### config.mk
export PLATFORM = ihp-sg13g2
export DESIGN_NAME = idex_shift_stage
export DESIGN_NICKNAME = d
export VERILOG_FILES = /design/src/rtl/idex_shift_stage.sv
export SDC_FILE = /design/constraint.sdc
export NUM_CORES = 1
export LEC_CHECK = 0
export ABC_CLOCK_PERIOD_IN_PS = 1600
export BUFFER_PORTS_ARGS = -buffer_cell sg13g2_buf_1
export CAP_MARGIN = 20
export CORE_AREA = 18 18 122 176
export CTS_CLUSTER_DIAMETER = 50
export CTS_CLUSTER_SIZE = 6
export DETAILED_ROUTE_END_ITERATION = 8
export DIE_AREA = 0 0 140 194
export PLACE_DENSITY = 0.75
export SLEW_MARGIN = 20
export SYNTH_ARGS = -nofsm -noshare
export SYNTH_HDL_FRONTEND = slang
export SYNTH_SLANG_ARGS = --single-unit
### constraint.sdc
create_clock -name clk -period 1.6 [get_ports clk]
set_input_delay 0.32 -clock clk [delete_from_list [all_inputs] [get_ports clk]]
set_output_delay 0.32 -clock clk [all_outputs]
set_load 0.02 [all_outputs]
### src/rtl/idex_shift_stage.sv
// ID/EX pipeline register for shift instructions with EX-side rs/rt operand forwarding.
// Registered operands are re-resolved every cycle against the live EX/MEM and MEM/WB bypass buses.
module idex_shift_stage #(
  parameter int DATA_W     = 32,
  parameter int SHAMT_W    = 5,
  parameter int REG_ADDR_W = 5
) (
  input  logic                  clk,
  input  logic                  rst,
  input  logic                  id_valid,
  input  logic [1:0]            id_shift_op,
  input  logic                  id_shamt_src,
  input  logic [SHAMT_W-1:0]    id_shamt,
  input  logic [REG_ADDR_W-1:0] id_rs_addr,
  input  logic [DATA_W-1:0]     id_rs_data,
  input  logic [REG_ADDR_W-1:0] id_rt_addr,
  input  logic [DATA_W-1:0]     id_rt_data,
  input  logic [REG_ADDR_W-1:0] id_rd_addr,
  input  logic                  stall,
  input  logic                  flush,
  input  logic                  exmem_wr_en,
  input  logic [REG_ADDR_W-1:0] exmem_wr_addr,
  input  logic [DATA_W-1:0]     exmem_wr_data,
  input  logic                  memwb_wr_en,
  input  logic [REG_ADDR_W-1:0] memwb_wr_addr,
  input  logic [DATA_W-1:0]     memwb_wr_data,
  output logic                  ex_valid,
  output logic [1:0]            ex_shift_op,
  output logic [DATA_W-1:0]     ex_rt,
  output logic [SHAMT_W-1:0]    ex_shamt,
  output logic [REG_ADDR_W-1:0] ex_rd_addr,
  output logic [3:0]            ex_fwd_sel
);

  localparam logic [1:0] SEL_REGFILE = 2'b00;
  localparam logic [1:0] SEL_EXMEM   = 2'b01;
  localparam logic [1:0] SEL_MEMWB   = 2'b10;

  logic                  r_valid;
  logic [1:0]            r_shift_op;
  logic                  r_shamt_src;
  logic [SHAMT_W-1:0]    r_shamt;
  logic [REG_ADDR_W-1:0] r_rs_addr;
  logic [REG_ADDR_W-1:0] r_rt_addr;
  logic [REG_ADDR_W-1:0] r_rd_addr;
  logic [DATA_W-1:0]     r_rs_data;
  logic [DATA_W-1:0]     r_rt_data;

  logic [1:0]            w_id_shift_op;
  logic [DATA_W-1:0]     w_rs_fwd;
  logic [DATA_W-1:0]     w_rt_fwd;
  logic [1:0]            w_rs_sel;
  logic [1:0]            w_rt_sel;
  logic                  w_unused_rs_hi;

  // Reserved encoding 11 behaves as SLL, so normalise it once at capture.
  assign w_id_shift_op = (id_shift_op == 2'b11) ? 2'b00 : id_shift_op;

  always_ff @(posedge clk or posedge rst) begin
    if (rst) begin
      r_valid     <= 1'b0;
      r_shift_op  <= '0;
      r_shamt_src <= 1'b0;
      r_shamt     <= '0;
      r_rs_addr   <= '0;
      r_rt_addr   <= '0;
      r_rd_addr   <= '0;
      r_rs_data   <= '0;
      r_rt_data   <= '0;
    end else if (flush) begin
      r_valid     <= 1'b0;
      r_shift_op  <= '0;
      r_shamt_src <= 1'b0;
      r_shamt     <= '0;
      r_rs_addr   <= '0;
      r_rt_addr   <= '0;
      r_rd_addr   <= '0;
      r_rs_data   <= '0;
      r_rt_data   <= '0;
    end else if (!stall) begin
      r_valid     <= id_valid;
      r_shift_op  <= w_id_shift_op;
      r_shamt_src <= id_shamt_src;
      r_shamt     <= id_shamt;
      r_rs_addr   <= id_rs_addr;
      r_rt_addr   <= id_rt_addr;
      r_rd_addr   <= id_rd_addr;
      r_rs_data   <= id_rs_data;
      r_rt_data   <= id_rt_data;
    end
  end

  // EX/MEM is the younger producer, so it is checked first; r0 is hardwired zero and never bypassed.
  always_comb begin
    w_rs_fwd = r_rs_data;
    w_rs_sel = SEL_REGFILE;
    if (exmem_wr_en && (exmem_wr_addr == r_rs_addr) && (r_rs_addr != '0)) begin
      w_rs_fwd = exmem_wr_data;
      w_rs_sel = SEL_EXMEM;
    end else if (memwb_wr_en && (memwb_wr_addr == r_rs_addr) && (r_rs_addr != '0)) begin
      w_rs_fwd = memwb_wr_data;
      w_rs_sel = SEL_MEMWB;
    end
  end

  always_comb begin
    w_rt_fwd = r_rt_data;
    w_rt_sel = SEL_REGFILE;
    if (exmem_wr_en && (exmem_wr_addr == r_rt_addr) && (r_rt_addr != '0)) begin
      w_rt_fwd = exmem_wr_data;
      w_rt_sel = SEL_EXMEM;
    end else if (memwb_wr_en && (memwb_wr_addr == r_rt_addr) && (r_rt_addr != '0)) begin
      w_rt_fwd = memwb_wr_data;
      w_rt_sel = SEL_MEMWB;
    end
  end

  // Variable shifts use only the low rs bits, so the amount wraps modulo DATA_W.
  assign w_unused_rs_hi = ^w_rs_fwd[DATA_W-1:SHAMT_W];

  assign ex_valid    = r_valid;
  assign ex_shift_op = r_shift_op;
  assign ex_rt       = w_rt_fwd;
  assign ex_shamt    = r_shamt_src ? w_rs_fwd[SHAMT_W-1:0] : r_shamt;
  assign ex_rd_addr  = r_rd_addr;
  assign ex_fwd_sel  = {(r_shamt_src ? w_rs_sel : SEL_REGFILE), w_rt_sel};

endmodule

==> summary.md <==
| Metric | Value |
|---|---|
| Cells taking the most area after synthesis | dfrbpq_1, mux2_1, nand2b_1, a21oi_1, nand2_1 |
| Worst setup margin | -0.3094 ns |
| Placeable Area | between 0.015 and 0.02 mm2 |
| Worst Setup End Kind | register |
| Part of the cycle the worst path needs | 119.3% |
| Warnings from Yosys | 1 |
| Root Buffer | buf_8 |
| Clock net sink count | 61 |
| Result of the run | finished, violations left |
| HPWL Detailed | 15,180 um |
| Top FF cell, synth | dfrbpq_1 |
| Clock edge transition at the registers on the reported setup and hold paths | roughly 0.030 ns |
| Count of unresolved DRC violations after routing | 0 |
| Slew at the pin closest to its max-slew limit | approximately 0.24 ns |
| Number of max-fanout violations in the final report | 1 |
| Total power density per cell area | 477.4 mW/mm2 |
| Number of buffers added on ports | between 150 and 200 |
| Final layout net count | 863 |
| Leakage power | roughly 460 nW |
| Worst-Skew Late Latency | ~0.29 ns |
| Final core utilization | between 60 and 70% |
| CTS Buf Count | 17 |
| Proportion of layout cells with a drive suffix above 1 | between 10% and 20% |
| Required time reported for the critical path endpoint | 1.77 ns |
| Headroom to the max-slew limit | around nine tenths |
| Tmin final | around 1.9 ns |
| Number of maximum-capacitance constraint violations | 0 |
| Pre-CTS setup slack | -0.1763 ns |
| Row Count | between 40 and 50 |
| Remaining global-route overflow | 0 |
| Clk_skew | 0 ns |
| Number of H-tree levels | 4 |
| Seq cells post-synth | just over 60 |
| Type of origin of the critical path | register |
| Antenna Cells | 0 |
| Critical path class | reg2reg |
| Total routed wirelength | 19,160 um |
| Instance count of the mapped netlist | around 400 |
| Number of DRC markers in iteration 0 | approximately 200 |
| Fmax | approximately 520 MHz |
| Total count of hold-check failures in the final report | 0 |
| Violations in the final reports | max-fanout violations, negative setup slack |
| Area share of the largest cell type after synthesis | between 40% and 50% |
| Final weighted congestion in routability-driven placement | 0.5773 |
| # Taps | 0 |
| Number of unique standard cell types used by synthesis | 23 |
| Crit path DAT | between 2 and 2.5 ns |
| IO Count | between 200 and 250 |
| Die span in x | between 100 and 150 um |
| Floorplan die area | 0.02716 mm2 |
| Initial Utilization | a little over two fifths |
| IR drop worst, VDD | 7.310 mV |
| Sequential-to-total area share from yosys stat | between 40% and 50% |
| Synth area leader | dfrbpq_1 |
| Wire per inst | between 20 and 30 um |
| HP Class | in2reg |
| Pin count of the biggest net entering global routing | 17 |
| Number of vias after detailed routing | ~3,800 |
| Via density | 5.524 |
| Post-synth design cell area | a little under 0.007 mm2 |
| Number of antenna violations at the first check in global routing | 0 |
| Die outline height | about 190 um |
| Count of final max-slew check failures | 0 |
| RSZ-0062 raised after global routing | yes |
| Area growth from synthesis to layout | 47.67% |
| Leading post-synthesis cells by instance count | mux2_1, nand2b_1, a21oi_1, dfrbpq_1, nand2_1 |
| Total Negative Setup Slacks | -8.669 ns |
| Post-route ant nets | 0 |
| Global-route wire length before repair | 27,120 um |
| Clock tree from TritonCTS | done |
| CTS Buffer Depth | 2 |
| Count leader, synth | mux2_1 |
| Mean instance size in the synthesized netlist | ~17 um2 |
| Placed cell area | ~0.0086 mm2 |
| Detailed-router iteration count before antenna repair | 4 |
| Fin area | 0.01002 mm2 |
| Critical Path Fanout Max | 4 |
| Total nets after synthesis | 577 |
| Via count of the first global-routing pass | 3,796 |
| Overall global routing resource usage | 9.223% |
| Final number of setup-violating endpoints | 40 |
[power breakdown]
group	total [mW]	switching, mW	internal, mW
combinational	0.525	0.257	0.269
sequential	2.19	0.0333	2.16
clock	2.06	0.566	1.50
[routing by layer]
metal,track usage [%],up-vias,routed length (um)
Metal5,0,-,0
Metal4,0,0,422
Metal3,12.45,94,7354
Metal2,26.28,1732,11390
Metal1,-,2019,-
[worst paths after layout]
kind	from	to	slack [ns]	cells past startpoint
worst max register to register	r_rt_addr[2]	r_rt_addr[2]	-0.31	24
min in group asynchronous	rst	r_rt_data[13]	0.39	2
worst min register to register	r_rs_data[4]	r_rs_data[4]	0.29	2
max in group asynchronous	rst	ex_rd_addr[3]	0.90	3
worst min-delay path	id_rt_data[5]	r_rt_data[5]	0.20	3
worst max-delay path	r_rt_addr[2]	r_rt_addr[2]	-0.31	24
[layout make-up]
class	count	area, um2
Inverter	14	88.91
Clock inverter	3	16.33
Sequential cell	61	3005
Multi-Input combinational cell	305	3471
Fill cell	799	6053
Timing Repair Buffer	296	2685
Clock buffer	17	749.3
[what timing repair did]
item | CTS | global route
hold buffers | 0 | 0
gates resized for setup | 63 | 13
setup endpoints to repair | 40 | 41
setup buffers | 8 | 28
pin swaps | 7 | 11
[worst max-delay path: stages (launching register included)]
cell and delay, ns:
dfrbpq_2 0.20, buf_1 0.08, buf_1 0.07, buf_1 0.07, buf_1 0.07, buf_1 0.07, buf_1 0.07, buf_1 0.06
buf_1 0.07, buf_1 0.06, buf_1 0.06, buf_1 0.07, buf_1 0.07, buf_1 0.06, buf_1 0.07, buf_1 0.07
buf_1 0.06, buf_1 0.06, buf_1 0.07, buf_1 0.07, buf_1 0.07, buf_1 0.07, buf_1 0.07, nand2_1 0.04
a21oi_1 0.06
[cell usage in the layout (no fill, tap or decap), drive strengths merged, types with 2 or more instances in the layout]
cell    count
xnor2       7
nand4       5
dfrbpq     61
nor2        2
inv        17
a21oi      61
mux2       69
nor2b       2
o21ai       5
nand2      61
xor2       10
buf       313
nor4        7
nand2b     67
a22oi       5
[logic make-up after synthesis]
kind of cell	after synthesis	share of synthesized area, %
simple gates	148	18.97
compound gates	71	9.628
mux	69	18.46
flops	61	44.06
buf+inv	43	5.244
xor+xnor	17	3.638
[state kept, by name, summed over array words and instances (netlist names)]
name	flops
r_shamt_src	1
r_rs_addr	5
ex_valid	1
ex_shift_op	2
ex_rd_addr	5
r_rs_data	5
r_rt_data	32
r_shamt	5
r_rt_addr	5
[through the flow]
stage          std cells  hold WS (ns)  power (mW)
5_1_grt              696        0.1855       4.926
4_1_cts              668        0.1841       4.776
3_5_place_dp         640        0.2866       2.668
6_report             696        0.2014       4.781
3_3_place_gp         640        0.2804       2.650
2_1_floorplan        409        0.2730       2.463
Power figures use the tool's default switching activity.
